--- src/rtl/core_bus_arbiter_pkg.sv ---
`default_nettype none
// ============================================================================
// Module      : grande_risco5_types (package)
// Description : Shared types for the core bus arbiter: FSM state encoding
//               and the grant selector encoding.
// Revision    : 1.0 - initial release
// ============================================================================
package grande_risco5_types;

  // Arbiter FSM states
  typedef enum logic [2:0] {
    IDLE  = 3'd0,
    INSTR = 3'd1,
    DATA  = 3'd2,
    DRAIN = 3'd3,
    RESP  = 3'd4
  } bus_arb_state_t;

  // Which requester owns (or last owned) the memory port
  typedef enum logic {
    GRANT_INSTR = 1'b0,
    GRANT_DATA  = 1'b1
  } bus_arb_grant_t;

endpackage
`default_nettype wire

--- src/rtl/core_bus_arbiter_if.sv ---
`default_nettype none
// ============================================================================
// Module      : core_bus_arbiter_if
// Description : Bundles the core-side fetch/data request signals and the
//               memory-side strobe/ack signals around the bus arbiter.
//               master : arbiter view (drives memory strobes and responses)
//               slave  : environment view (core requesters plus memory)
// Revision    : 1.0 - initial release
// ============================================================================
interface core_bus_arbiter_if;

  logic        flush_bus;
  logic        instruction_request;
  logic [31:0] instruction_address;
  logic        instruction_response;
  logic [31:0] instruction_data;
  logic        data_memory_read;
  logic        data_memory_write;
  logic [31:0] data_address;
  logic [31:0] write_data;
  logic        data_memory_response;
  logic [31:0] read_data;
  logic        mem_read;
  logic        mem_write;
  logic [31:0] mem_address;
  logic [31:0] mem_write_data;
  logic        mem_ack;
  logic [31:0] mem_read_data;

  modport master (
    input  flush_bus,
    input  instruction_request,
    input  instruction_address,
    output instruction_response,
    output instruction_data,
    input  data_memory_read,
    input  data_memory_write,
    input  data_address,
    input  write_data,
    output data_memory_response,
    output read_data,
    output mem_read,
    output mem_write,
    output mem_address,
    output mem_write_data,
    input  mem_ack,
    input  mem_read_data
  );

  modport slave (
    output flush_bus,
    output instruction_request,
    output instruction_address,
    input  instruction_response,
    input  instruction_data,
    output data_memory_read,
    output data_memory_write,
    output data_address,
    output write_data,
    input  data_memory_response,
    input  read_data,
    input  mem_read,
    input  mem_write,
    input  mem_address,
    input  mem_write_data,
    output mem_ack,
    output mem_read_data
  );

endinterface
`default_nettype wire

--- src/rtl/core_bus_arbiter_grant.sv ---
`default_nettype none
// ============================================================================
// Module      : bus_arb_grant
// Description : Combinational grant picker for the bus arbiter. Takes the
//               eligible fetch/data requests and the previous grant.
//               BUS_ARB_ROUND_ROBIN_EN : alternate owners on contention;
//               otherwise data always wins over fetch.
// Revision    : 1.0 - initial release
// ============================================================================
module bus_arb_grant
  import grande_risco5_types::*;
(
  input  logic           instr_req,
  input  logic           data_req,
  input  bus_arb_grant_t last_grant,
  output bus_arb_grant_t grant
);

`ifdef BUS_ARB_ROUND_ROBIN_EN
  // On contention hand the port to whoever did not have it last
  always_comb begin
    grant = GRANT_INSTR;
    if (instr_req && data_req) begin
      grant = (last_grant == GRANT_INSTR) ? GRANT_DATA : GRANT_INSTR;
    end else if (data_req) begin
      grant = GRANT_DATA;
    end
  end
`else
  // History is irrelevant with fixed priority
  logic unused_last_grant;
  assign unused_last_grant = last_grant;

  // Data port always beats fetch
  always_comb begin
    grant = GRANT_INSTR;
    if (data_req) begin
      grant = GRANT_DATA;
    end
  end
  wire unused_instr_req = instr_req;
`endif

endmodule
`default_nettype wire

--- src/rtl/core_bus_arbiter.sv ---
`default_nettype none
// ============================================================================
// Module      : core_bus_arbiter
// Description : Shares one memory port between the core fetch bus and data
//               bus. One transaction at a time: grant, access (held until
//               mem_ack), one-cycle response. Fetch flush discards an
//               in-flight fetch by draining it silently.
//               Optional macro BUS_ARB_ROUND_ROBIN_EN selects round-robin
//               arbitration instead of fixed data-over-fetch priority.
// Revision    : 1.0 - initial release
// ============================================================================
module core_bus_arbiter
  import grande_risco5_types::*;
(
  input  logic                 clk,
  input  logic                 rst,
  core_bus_arbiter_if.master   bus
);

  bus_arb_state_t state_q, state_d;
  bus_arb_grant_t last_grant_q, last_grant_d;
  bus_arb_grant_t grant;
  logic           resp_instr_q, resp_instr_d;
  logic           mem_read_q, mem_read_d;
  logic           mem_write_q, mem_write_d;
  logic [31:0]    mem_address_q, mem_address_d;
  logic [31:0]    mem_write_data_q, mem_write_data_d;
  logic [31:0]    instruction_data_q, instruction_data_d;
  logic [31:0]    read_data_q, read_data_d;

  logic           instr_eligible;
  logic           data_eligible;

  // A fetch raised together with a flush is already stale
  assign instr_eligible = bus.instruction_request & ~bus.flush_bus;
  assign data_eligible  = bus.data_memory_read | bus.data_memory_write;

  bus_arb_grant u_grant (
    .instr_req  (instr_eligible),
    .data_req   (data_eligible),
    .last_grant (last_grant_q),
    .grant      (grant)
  );

  // Next-state, memory strobe sequencing and response data capture
  always_comb begin
    state_d            = state_q;
    last_grant_d       = last_grant_q;
    resp_instr_d       = resp_instr_q;
    mem_read_d         = mem_read_q;
    mem_write_d        = mem_write_q;
    mem_address_d      = mem_address_q;
    mem_write_data_d   = mem_write_data_q;
    instruction_data_d = instruction_data_q;
    read_data_d        = read_data_q;

    case (state_q)
      IDLE: begin
        if (instr_eligible || data_eligible) begin
          last_grant_d = grant;
          if (grant == GRANT_DATA) begin
            state_d          = DATA;
            resp_instr_d     = 1'b0;
            mem_address_d    = bus.data_address;
            mem_write_data_d = bus.write_data;
            // Read+write together is illegal; the write takes precedence
            mem_write_d      = bus.data_memory_write;
            mem_read_d       = ~bus.data_memory_write;
          end else begin
            state_d       = INSTR;
            resp_instr_d  = 1'b1;
            mem_address_d = bus.instruction_address;
            mem_read_d    = 1'b1;
            mem_write_d   = 1'b0;
          end
        end
      end

      INSTR: begin
        if (bus.mem_ack) begin
          mem_read_d  = 1'b0;
          mem_write_d = 1'b0;
          if (bus.flush_bus) begin
            // Flush coinciding with the ack: nothing left to drain
            state_d = IDLE;
          end else begin
            instruction_data_d = bus.mem_read_data;
            state_d            = RESP;
          end
        end else if (bus.flush_bus) begin
          // Memory cannot abort, so keep strobing and throw the data away
          state_d = DRAIN;
        end
      end

      DATA: begin
        if (bus.mem_ack) begin
          if (mem_read_q) begin
            read_data_d = bus.mem_read_data;
          end
          mem_read_d  = 1'b0;
          mem_write_d = 1'b0;
          state_d     = RESP;
        end
      end

      DRAIN: begin
        if (bus.mem_ack) begin
          mem_read_d  = 1'b0;
          mem_write_d = 1'b0;
          state_d     = IDLE;
        end
      end

      RESP: begin
        state_d = IDLE;
      end

      default: begin
        state_d     = IDLE;
        mem_read_d  = 1'b0;
        mem_write_d = 1'b0;
      end
    endcase
  end

  // State register with synchronous reset
  always_ff @(posedge clk) begin
    if (rst) begin
      state_q            <= IDLE;
      last_grant_q       <= GRANT_INSTR;
      resp_instr_q       <= 1'b0;
      mem_read_q         <= 1'b0;
      mem_write_q        <= 1'b0;
      mem_address_q      <= 32'h0;
      mem_write_data_q   <= 32'h0;
      instruction_data_q <= 32'h0;
      read_data_q        <= 32'h0;
    end else begin
      state_q            <= state_d;
      last_grant_q       <= last_grant_d;
      resp_instr_q       <= resp_instr_d;
      mem_read_q         <= mem_read_d;
      mem_write_q        <= mem_write_d;
      mem_address_q      <= mem_address_d;
      mem_write_data_q   <= mem_write_data_d;
      instruction_data_q <= instruction_data_d;
      read_data_q        <= read_data_d;
    end
  end

  assign bus.mem_read             = mem_read_q;
  assign bus.mem_write            = mem_write_q;
  assign bus.mem_address          = mem_address_q;
  assign bus.mem_write_data       = mem_write_data_q;
  assign bus.instruction_data     = instruction_data_q;
  assign bus.read_data            = read_data_q;
  // A flush arriving in the response cycle still suppresses the fetch pulse
  assign bus.instruction_response = (state_q == RESP) & resp_instr_q & ~bus.flush_bus;
  assign bus.data_memory_response = (state_q == RESP) & ~resp_instr_q;

endmodule
`default_nettype wire

--- src/flat_wrapper.sv ---
// flat-port wrapper written by rule: the top's interface ports become plain ports
module core_bus_arbiter_flat import grande_risco5_types::*;
  (clk, rst, bus_flush_bus, bus_instruction_request, bus_instruction_address, bus_instruction_response, bus_instruction_data, bus_data_memory_read, bus_data_memory_write, bus_data_address, bus_write_data, bus_data_memory_response, bus_read_data, bus_mem_read, bus_mem_write, bus_mem_address, bus_mem_write_data, bus_mem_ack, bus_mem_read_data);
  core_bus_arbiter_if bus_i ();
  input  logic clk;
  input  logic rst;
  input wire logic [$bits(bus_i.flush_bus)-1:0] bus_flush_bus;
  input wire logic [$bits(bus_i.instruction_request)-1:0] bus_instruction_request;
  input wire logic [$bits(bus_i.instruction_address)-1:0] bus_instruction_address;
  output wire logic [$bits(bus_i.instruction_response)-1:0] bus_instruction_response;
  output wire logic [$bits(bus_i.instruction_data)-1:0] bus_instruction_data;
  input wire logic [$bits(bus_i.data_memory_read)-1:0] bus_data_memory_read;
  input wire logic [$bits(bus_i.data_memory_write)-1:0] bus_data_memory_write;
  input wire logic [$bits(bus_i.data_address)-1:0] bus_data_address;
  input wire logic [$bits(bus_i.write_data)-1:0] bus_write_data;
  output wire logic [$bits(bus_i.data_memory_response)-1:0] bus_data_memory_response;
  output wire logic [$bits(bus_i.read_data)-1:0] bus_read_data;
  output wire logic [$bits(bus_i.mem_read)-1:0] bus_mem_read;
  output wire logic [$bits(bus_i.mem_write)-1:0] bus_mem_write;
  output wire logic [$bits(bus_i.mem_address)-1:0] bus_mem_address;
  output wire logic [$bits(bus_i.mem_write_data)-1:0] bus_mem_write_data;
  input wire logic [$bits(bus_i.mem_ack)-1:0] bus_mem_ack;
  input wire logic [$bits(bus_i.mem_read_data)-1:0] bus_mem_read_data;
  assign bus_i.flush_bus = bus_flush_bus;
  assign bus_i.instruction_request = bus_instruction_request;
  assign bus_i.instruction_address = bus_instruction_address;
  assign bus_instruction_response = bus_i.instruction_response;
  assign bus_instruction_data = bus_i.instruction_data;
  assign bus_i.data_memory_read = bus_data_memory_read;
  assign bus_i.data_memory_write = bus_data_memory_write;
  assign bus_i.data_address = bus_data_address;
  assign bus_i.write_data = bus_write_data;
  assign bus_data_memory_response = bus_i.data_memory_response;
  assign bus_read_data = bus_i.read_data;
  assign bus_mem_read = bus_i.mem_read;
  assign bus_mem_write = bus_i.mem_write;
  assign bus_mem_address = bus_i.mem_address;
  assign bus_mem_write_data = bus_i.mem_write_data;
  assign bus_i.mem_ack = bus_mem_ack;
  assign bus_i.mem_read_data = bus_mem_read_data;
  core_bus_arbiter u_core (.clk(clk), .rst(rst), .bus(bus_i));
endmodule
--- config.mk ---
export PLATFORM = asap7
export DESIGN_NAME = core_bus_arbiter_flat
export DESIGN_NICKNAME = d
export VERILOG_FILES = /design/src/rtl/core_bus_arbiter_pkg.sv /design/src/rtl/core_bus_arbiter_if.sv /design/src/rtl/core_bus_arbiter_grant.sv /design/src/rtl/core_bus_arbiter.sv /design/src/flat_wrapper.sv
export SDC_FILE = /design/constraint.sdc
export NUM_CORES = 1
export LEC_CHECK = 0
export BUFFER_PORTS_ARGS = -buffer_cell BUFx2_ASAP7_75t_R
export CORE_MARGIN = 1
export CORE_UTILIZATION = 48
export CORNER = WC
export CTS_BUF_LIST = BUFx8_ASAP7_75t_R
export CTS_CLUSTER_SIZE = 40
export DETAILED_ROUTE_END_ITERATION = 10
export PLACE_DENSITY_LB_ADDON = 0.25
export SLEW_MARGIN = 15
export SYNTH_ARGS = -nofsm -noshare
export SYNTH_HDL_FRONTEND = slang
export SYNTH_SLANG_ARGS = --single-unit
export TNS_END_PERCENT = 50
--- constraint.sdc ---
# times in ps, capacitances in fF
create_clock -name clk -period 380 [get_ports clk]
set_input_delay 0 -clock clk [delete_from_list [all_inputs] [get_ports clk]]
set_output_delay 0 -clock clk [all_outputs]
set_load 2 [all_outputs]
==> results of run 1 <==
layout make-up:
type / instances / area [µm²] / share of cell area [%]
well taps: 102 / 2.97 / 2.35
repair buffers: 489 / 36.6 / 28.9
inverters: 139 / 6.11 / 4.83
clock buffers: 18 / 3.15 / 2.49
multi-input cells: 351 / 37.6 / 29.7
flip-flops and latches: 134 / 39.1 / 30.9
clock inverters: 13 / 1.01 / 0.796
worst max-delay path, cell delays in order (launching register included):
cell and delay (ps):
DFFHQNx1 87, BUFx2 52, OR4x1 68, BUFx6f 50, NAND2x1 33, OA211x2 45
routing by layer:
layer	track usage, %	vias up	wire, µm
M1	-	3147	-
M2	22.5	3924	792
M3	19.7	530	1030
M4	5.65	156	280
M5	4.58	0	149
M6	0	0	0
M7	0	-	0
registers in the layout, summed over array words and instances (netlist names):
register,count
u_core.bus.instruction_data,32
u_core.bus.mem_address,32
u_core.bus.mem_read,1
u_core.bus.mem_write,1
u_core.bus.mem_write_data,32
u_core.bus.read_data,32
u_core.resp_instr_q,1
u_core.state_q,3
kinds of logic after synthesis:
| group | synth area share [%] |
|---|---|
| buffers and inverters | 19.8 |
| and+or+nand+nor | 17.1 |
| AOI/OAI and AO/OA | 22.2 |
| DFF | 40.9 |
per-stage QoR:
stage / util, % / setup WS [ps] / cells / area, µm² / TNS [ps]
CTS: 65.3 / 6.00 / 1244 / 126 / 0
floorplan: - / 0.874 / 779 / 95.6 / 0
global route: 65.4 / -2.46 / 1246 / 126 / -6.48
finish: 65.4 / 2.60 / 1246 / 126 / 0
detailed placement: 55.8 / 10.6 / 1017 / 108 / 0
global placement: 55.8 / 13.8 / 1017 / 108 / 0
power by group through the flow:
| stage | Sequential, mW | Clock, mW | Combinational (mW) |
|---|---|---|---|
| final | 0.481 | 0.264 | 0.465 |
| after global routing | 0.485 | 0.278 | 0.489 |
| after CTS | 0.481 | 0.266 | 0.463 |
| after detailed placement | 0.492 | 0 | 0.424 |
| after global placement | 0.492 | 0 | 0.424 |
| after floorplan | 0.488 | 0 | 0.344 |
placed cells by master (no fill, tap or decap), drive strengths merged:
cell,count
AO221,1
AOI21,1
NAND2,135
OR5,1
AO21,34
OR4,2
OAI22,1
AOI211,32
OA21,3
OR2,2
AND4,33
NOR3,1
INV,152
BUF,507
OA211,97
AND3,4
DFFHQN,134
NOR2,1
AOI221,3
worst max path at each step:
| stage | start | to | slack, ps | cells after the start |
|---|---|---|---|---|
| floorplan | u_core.state_q[0]$_SDFFE_PP0P_ | u_core.bus.read_data[13]$_SDFFE_PP0P_ | 0.9 | 8 |
| global placement | u_core.state_q[0]$_SDFFE_PP0P_ | u_core.bus.mem_read$_SDFFE_PP0P_ | 14 | 4 |
| detailed placement | u_core.state_q[1]$_SDFFE_PP0P_ | u_core.bus.read_data[12]$_SDFFE_PP0P_ | 11 | 5 |
| CTS | u_core.state_q[0]$_SDFFE_PP0P_ | bus_instruction_response | 6 | 5 |
| global route | u_core.state_q[1]$_SDFFE_PP0P_ | u_core.bus.read_data[11]$_SDFFE_PP0P_ | -2 | 5 |
| finish | u_core.state_q[1]$_SDFFE_PP0P_ | u_core.bus.read_data[2]$_SDFFE_PP0P_ | 3 | 5 |
repair_timing:
action / CTS / global route
hold buffers: 196 / 0
setup endpoints to repair: 0 / 4
setup buffers: 0 / 2
gates resized for setup: 0 / 1
endpoints found under the hold margin: 132 / 0
==> out/qor.yml, run 1 <==
finalCritPeriodShare_pct: 99.3
fin_nets: 1267
ys_top_cells_by_count: "INVx1, DFFHQNx1, NAND2x1"
numCtsBuffers: 17
worst-slew-pin-transition_ps: 217
core_region_area_um2: 193
rsz0062_at_grt: "yes"
async_flop_share_pct: 0
cp-end-kind: "flip-flop"
grt_pass1_vias: 7577
grt.overflow.total: 0
syn_inst: 779
yosysMostFrequentCell: "INVx1"
drtAntennaViolNets: 0
avgViaCountPerCell: 6.23
p_sw_share_pct: 32.6
slew_headroom_pct: 32.3
cellPowerDensity_nw_per_um2: 9570
routed_wl_mm: 2.25
worstSetupPathType: "flip-flop to flip-flop"
port_buffers: 266
dp_hpwl_mm: 1.51
final_layout_size_suffix_gt1_share_pct: 54.6
place_congestion: 0.546
hold_path_depth: 4
hold_violations: 0
htreeDepth: 4
p_int_mw: 0.814
vias: 7757
n_fill_cell: 963
crit_fanout: 40
dieArea_um2: 260
r2r-start: "u_core.state_q[1]$_SDFFE_PP0P_"
ys_ff_latch: 134
first_iter_violations: 163
rr_endpoint: "u_core.bus.read_data[2]$_SDFFE_PP0P_"
ys_seq_area_share_pct: 40.9
clk_path_buf_depth: 2
grt_first_pass_wirelength_mm: 3.65
clock_latency_ps: 89
fin_crit_ps: 377
synth_area_um2: 95.6
seqPwrFrac_pct: 39.8
whs_ps: 4.45
drt_first_pass_iters: 4
p_leak_nw: 1630
vdd_drop_max_uv: 3290
syn_area_per_cell_um2: 0.123
synthFlopType: "DFFHQNx1"
start_util_pct: 49.4
rows: 51
hold_end: "u_core.resp_instr_q$_SDFFE_PP0P_"
yosysTopAreaCellShare_pct: 40.9
hold_start: "bus_flush_bus"
power.share.combinational_pct: 38.4
synth_top_area_cell: "DFFHQNx1"
hold_path.class: "primary input to flip-flop"
grt_max_degree: 53
worstPathRequired_ps: 448
cts_tree: "built"
die_w_um: 16.1
synth_fp_nets: 914
cap_violations: 0
setup-violations-final: 0
finalClockSkew_ps: 6.00
antenna_cells: 0
rrSetupSlack_ps: 3
yosysWarnings: 1
ys_types: 24
slew_violations: 0
arrival_ps: 445
clk_pin_slew_ps: 22
power.clock.fraction_pct: 21.8
reg2reg_depth: 5
status: "finished, final reports clean"
syn2layout_area_growth_pct: 32.3
synth_top_cells_by_area: "DFFHQNx1, NAND2x1, OA211x2"
max_freq_ghz: 2.65
post_drt_wl_per_cell_um: 1.80
die_y_um: 16.1
track_usage_pct: 10.6
worstSetupStartpointType: "flip-flop"
totalPowerFinal_mw: 1.21
switchingPower_mw: 0.394
clock-sinks: 134
drcViolationCount: 0
ios: 267
cts-root-buf: "BUFx8"
No activity file was read; power rests on OpenSTA's default activity.
==> inputs of run 2 (changes only) <==
--- a/config.mk
+++ b/config.mk
@@ -6,8 +6,9 @@
 export NUM_CORES = 1
 export LEC_CHECK = 0
 export BUFFER_PORTS_ARGS = -buffer_cell BUFx2_ASAP7_75t_R
+export CORE_ASPECT_RATIO = 0.9
 export CORE_MARGIN = 1
-export CORE_UTILIZATION = 48
+export CORE_UTILIZATION = 53
 export CORNER = WC
 export CTS_BUF_LIST = BUFx8_ASAP7_75t_R
 export CTS_CLUSTER_SIZE = 40
==> constraint.sdc (replaced) <==
# times in ps, capacitances in fF
create_clock -name clk -period 370 [get_ports clk]
set_input_delay 0 -clock clk [delete_from_list [all_inputs] [get_ports clk]]
set_output_delay 0 -clock clk [all_outputs]
set_load 2 [all_outputs]
==> run 2 against run 1 <==
  * The flow now finishes with violations (negative setup slack)
  * Final cell count fell by 0.56%
  * Register-to-register slack worse by 3 ps
  * Global-route usage rose by 0.80 points
  * Clock power increased by 7%
  * Largest cell class unchanged
  * Worst setup slack worse by 2.9 ps
  * Total power rose by 4.9%
==> out/qor.yml, run 2 (synthesis results as in run 1) <==
finalCritPeriodShare_pct: 100
first_iter_violations: 162
arrival_ps: 438
cts-root-buf: "BUFx8"
post-route-util_pct: 72.6
use_m4_pct: 5.77
violations: "negative setup slack"
final_area_um2: 127
p_leak_nw: 1640
grt.overflow.total: 0
vdd_drop_max_uv: 4040
avgViaCountPerCell: 6.28
worstPathRequired_ps: 438
track_usage_pct: 11.4
rows: 46
place_area_um2: 107
slew_headroom_pct: 36.1
drtAntennaViolNets: 0
cap_violations: 0
syn2layout_area_growth_pct: 33.0
start_util_pct: 54.6
mostFrequentLayoutCells: "BUFx2, INVx1, DFFHQNx1"
setup-violations-final: 1
worstSetupPathType: "flip-flop to flip-flop"
ios: 267
place_congestion: 0.571
core_region_area_um2: 175
drcViolationCount: 0
status: "finished, violations left"
finalClockSkew_ps: 5.94
grt_max_degree: 41
dpl.cell_count: 1008
cellPowerDensity_nw_per_um2: 9990
layout_commonest_cell: "BUFx2"
totalPowerFinal_mw: 1.27
clk_path_buf_depth: 2
grt_first_pass_wirelength_mm: 3.55
die_w_um: 16.2
final_cells: 1239
final_layout_size_suffix_gt1_share_pct: 55.1
hold_path.class: "primary input to flip-flop"
crit_fanout: 40
hold_violations: 0
worstSetupStartpointType: "flip-flop"
rsz0062_at_grt: "yes"
clock-sinks: 134
dp_hpwl_mm: 1.51
antenna_cells: 0
cp-end-kind: "flip-flop"
whs_ps: 6.57
die_y_um: 14.7
max_freq_ghz: 2.70
port_buffers: 266
setup_ws_ps: -0.271
top_usage_layer: "M2"
numCtsBuffers: 17
fin_crit_ps: 370
m3_usage_pct: 21.8
grt.m2_usage_pct: 24.0
vias: 7787
cts_tree: "built"
dieArea_um2: 238
post_drt_wl_per_cell_um: 1.82
routed_wl_mm: 2.25
n_fill_cell: 865
drt_first_pass_iters: 4
slew_violations: 0
preCtsSetupSlack_ps: 6.44
clk_pin_slew_ps: 23
clock_latency_ps: 89
grt_pass1_vias: 7605
setup_tns_ps: -0.271
fin_nets: 1270
htreeDepth: 4
worst-slew-pin-transition_ps: 204
-- run 2: power by group --
part	switching, mW	internal (mW)
Sequential	0.0351	0.459
Clock	0.139	0.144
Combinational	0.243	0.248
-- run 2: metal layers --
metal | wire (µm) | share of wire, % | vias up
M3 | 1050 | 46 | 514
M2 | 794 | 35 | 3962
M6 | 0 | 0 | 0
M5 | 146 | 6.5 | 0
M1 | - | - | 3153
M7 | 0 | 0 | -
M4 | 266 | 12 | 158
-- run 2: what timing repair did --
action,in CTS,in global routing
gates resized for setup,1,9
hold buffers,196,0
setup buffers,2,2
pin swaps,0,1
hold endpoints to repair,132,0
setup endpoints to repair,1,81
-- run 2: critical path, cell delays in order, from the launching register on --
cell	delay [ps]
DFFHQNx1	106
INVx2	18
OR5x1	84
BUFx10	57
NAND2x1	27
OA211x2	42
-- run 2: area by class of cell --
class	instances	area, µm²	share of cell area, %
sequential	134	39.1	30.7
multi-input combinational	351	37.7	29.7
timing repair buffer	492	36.8	28.9
inverter	139	6.12	4.82
clock buffer	18	3.15	2.48
tap	92	2.68	2.11
clock inverter	13	1.62	1.27
-- run 2: path summary, 6_finish.rpt --
path                                           start                                           to  slack [ps]  cells after the start
max                   u_core.state_q[1]$_SDFFE_PP0P_  u_core.bus.instruction_data[1]$_SDFFE_PP0P_        -0.3                      5
min                                    bus_flush_bus             u_core.resp_instr_q$_SDFFE_PP0P_           7                      4
max reg2reg           u_core.state_q[1]$_SDFFE_PP0P_  u_core.bus.instruction_data[1]$_SDFFE_PP0P_        -0.3                      5
min reg2reg  u_core.bus.mem_address[18]$_SDFFE_PP0P_      u_core.bus.mem_address[18]$_SDFFE_PP0P_          85                      1
==> inputs of run 3 (changes only) <==
--- a/config.mk
+++ b/config.mk
@@ -8,12 +8,13 @@
 export BUFFER_PORTS_ARGS = -buffer_cell BUFx2_ASAP7_75t_R
 export CORE_ASPECT_RATIO = 0.9
 export CORE_MARGIN = 1
-export CORE_UTILIZATION = 53
+export CORE_UTILIZATION = 55
 export CORNER = WC
-export CTS_BUF_LIST = BUFx8_ASAP7_75t_R
+export CTS_BUF_LIST = BUFx16f_ASAP7_75t_R
 export CTS_CLUSTER_SIZE = 40
 export DETAILED_ROUTE_END_ITERATION = 10
 export PLACE_DENSITY_LB_ADDON = 0.25
+export SKIP_CTS_REPAIR_TIMING = 1
 export SLEW_MARGIN = 15
 export SYNTH_ARGS = -nofsm -noshare
 export SYNTH_HDL_FRONTEND = slang
==> constraint.sdc (replaced) <==
# times in ps, capacitances in fF
create_clock -name clk -period 440 [get_ports clk]
set_input_delay 0 -clock clk [delete_from_list [all_inputs] [get_ports clk]]
set_output_delay 0 -clock clk [all_outputs]
set_load 2 [all_outputs]
==> run 3 against run 2 <==
  * The flow finishes with violations (negative hold slack)
  * Clock skew is 0.51 ps higher
  * First-iteration DRC count is 5.6% higher
  * Via count is 2.3% lower
  * Die area is 3.2% lower
  * Clock-buffer cell count is 3 higher
  * Flip-flop and latch count stayed put
  * Cell area is 0.95% lower
  * Worst setup slack better by 23 ps
  * Wire length is 3.6% lower
  * Non-clock buffer count is 45 lower
  * Utilization is 0.71 points higher
  * Final cell count is 3.6% lower
==> out/qor.yml, run 3 (synthesis results as in run 1) <==
status: "finished, violations left"
violations: "negative hold slack"
clock_latency_ps: 80
avgViaCountPerCell: 6.37
setup-violations-final: 0
hold_path.class: "primary input to flip-flop"
multi_input_area_um2: 37.6
layout_commonest_cell: "BUFx2"
dieArea_um2: 231
final_area_um2: 126
rows: 46
core_region_area_um2: 172
slew_violations: 0
first_iter_violations: 171
cp_slowest_cell: "DFFHQNx1"
die_y_um: 14.5
clk_path_buf_depth: 2
cap_violations: 0
grt.m2_usage_pct: 23.2
port_buffers: 266
drtAntennaViolNets: 0
syn2layout_area_growth_pct: 31.8
n_fill_cell: 823
die_w_um: 15.9
use_m4_pct: 6.29
track_usage_pct: 10.4
grt_first_pass_wirelength_mm: 3.09
worstPathRequired_ps: 503
dr_wl_m3_um: 969
hold_violations: 10
top_usage_layer: "M2"
drcViolationCount: 0
fin_nets: 1225
wirelength_m2_um: 773
finalClockSkew_ps: 6.45
ios: 267
grt_max_degree: 66
worst-slew-pin-transition_ps: 215
routed_wl_mm: 2.17
post_drt_wl_per_cell_um: 1.82
grt.overflow.total: 0
grt_pass1_vias: 6425
antenna_cells: 0
dp_hpwl_mm: 1.41
whs_ps: -2.19
cp-end-kind: "flip-flop"
drt_first_pass_iters: 4
slew_headroom_pct: 32.7
start_util_pct: 55.7
regArea_um2: 39.1
clk_pin_slew_ps: 16
m3_usage_pct: 17.4
arrival_ps: 481
finalCritPeriodShare_pct: 94.9
crit_fanout: 20
place_area_um2: 106
cts_tree: "built"
clock-sinks: 134
rrSetupSlack_ps: 22
place_congestion: 0.579
numCtsBuffers: 17
rsz0062_at_grt: "no"
vdd_drop_max_uv: 3760
worstSetupStartpointType: "flip-flop"
route.m4.wl_um: 291
critPathTopFamily: "simple AND/OR/NAND/NOR gates"
cp_num_buf_inv: 2
cp_cell_sequence: "AND3x1 > BUFx2 > AND4x1 > BUFx2 > AOI211x1"
htreeDepth: 4
cts-root-buf: "BUFx16f"
timing.critical_path.mode_cell: "BUFx2"
setup_tns_ps: 0
vias: 7610
fin_crit_ps: 418
max_stage_delay_ps: 101
worstSetupPathType: "flip-flop to flip-flop"
cellPowerDensity_nw_per_um2: 9480
final_layout_size_suffix_gt1_share_pct: 52.9
max_freq_ghz: 2.39
p_leak_nw: 1650
mostFrequentLayoutCells: "BUFx2, INVx1, NAND2x1, DFFHQNx1, OA211x2"
==> run 3: changes by cell type in the layout (fill, tap and decap cells not counted), sizes merged <==
cell | before | now
CKINVDC | 2 | 0
BUF | 510 | 468
==> run 3: final cells by class <==
| type | instances | share of cell area [%] |
|---|---|---|
| multi-input cells | 351 | 29.8 |
| flip-flops and latches | 134 | 31.0 |
| well taps | 92 | 2.13 |
| repair buffers | 447 | 26.2 |
| inverters | 139 | 4.85 |
| clock buffers | 21 | 5.35 |
| clock inverters | 11 | 0.614 |
==> run 3: final timing paths <==
kind / startpoint / endpoint / cells past startpoint
min: bus_instruction_address[25] / u_core.bus.mem_address[25]$_SDFFE_PP0P_ / 4
max: u_core.state_q[2]$_SDFFE_PP0P_ / u_core.bus.mem_address[21]$_SDFFE_PP0P_ / 5
min reg2reg: u_core.bus.mem_address[8]$_SDFFE_PP0P_ / u_core.bus.mem_address[8]$_SDFFE_PP0P_ / 1
max reg2reg: u_core.state_q[2]$_SDFFE_PP0P_ / u_core.bus.mem_address[21]$_SDFFE_PP0P_ / 5
==> run 3: worst register-to-register path, delay by kind of cell (launching register included) <==
kind / cells / stage delay, ps
AO/OA/AOI/OAI: 1 / 14
AND/OR/NAND/NOR: 2 / 161
flip-flops: 1 / 101
buffers and inverters: 2 / 125
==> run 3: layer usage <==
metal  share of wire (%)  vias up
M2                    36     3827
M5                   6.3        0
M1                     -     3064
M7                     0        -
M3                    45      558
M6                     0        0
M4                    13      161
==> run 3: stage by stage <==
step | hold slack [ps] | std cells | total power [mW] | util, % | setup WS (ps)
6_report | -2.19 | 1195 | 1.19 | 73.3 | 22.3
5_1_grt | -0.265 | 1195 | 1.23 | 73.3 | 8.61
4_1_cts | -33.9 | 1031 | 1.17 | 66.4 | 46.6
3_5_place_dp | 53.5 | 999 | 0.781 | 62.0 | 41.6
3_3_place_gp | 51.6 | 999 | 0.780 | 62.0 | 48.6
2_1_floorplan | 15.0 | 779 | 0.718 | - | 60.9
==> run 3: power by group <==
group / internal (mW) / leakage [nW] / total (mW) / switching [mW]
clock: 0.261 / 159 / 0.392 / 0.131
combinational: 0.185 / 1130 / 0.383 / 0.196
sequential: 0.389 / 360 / 0.419 / 0.0293
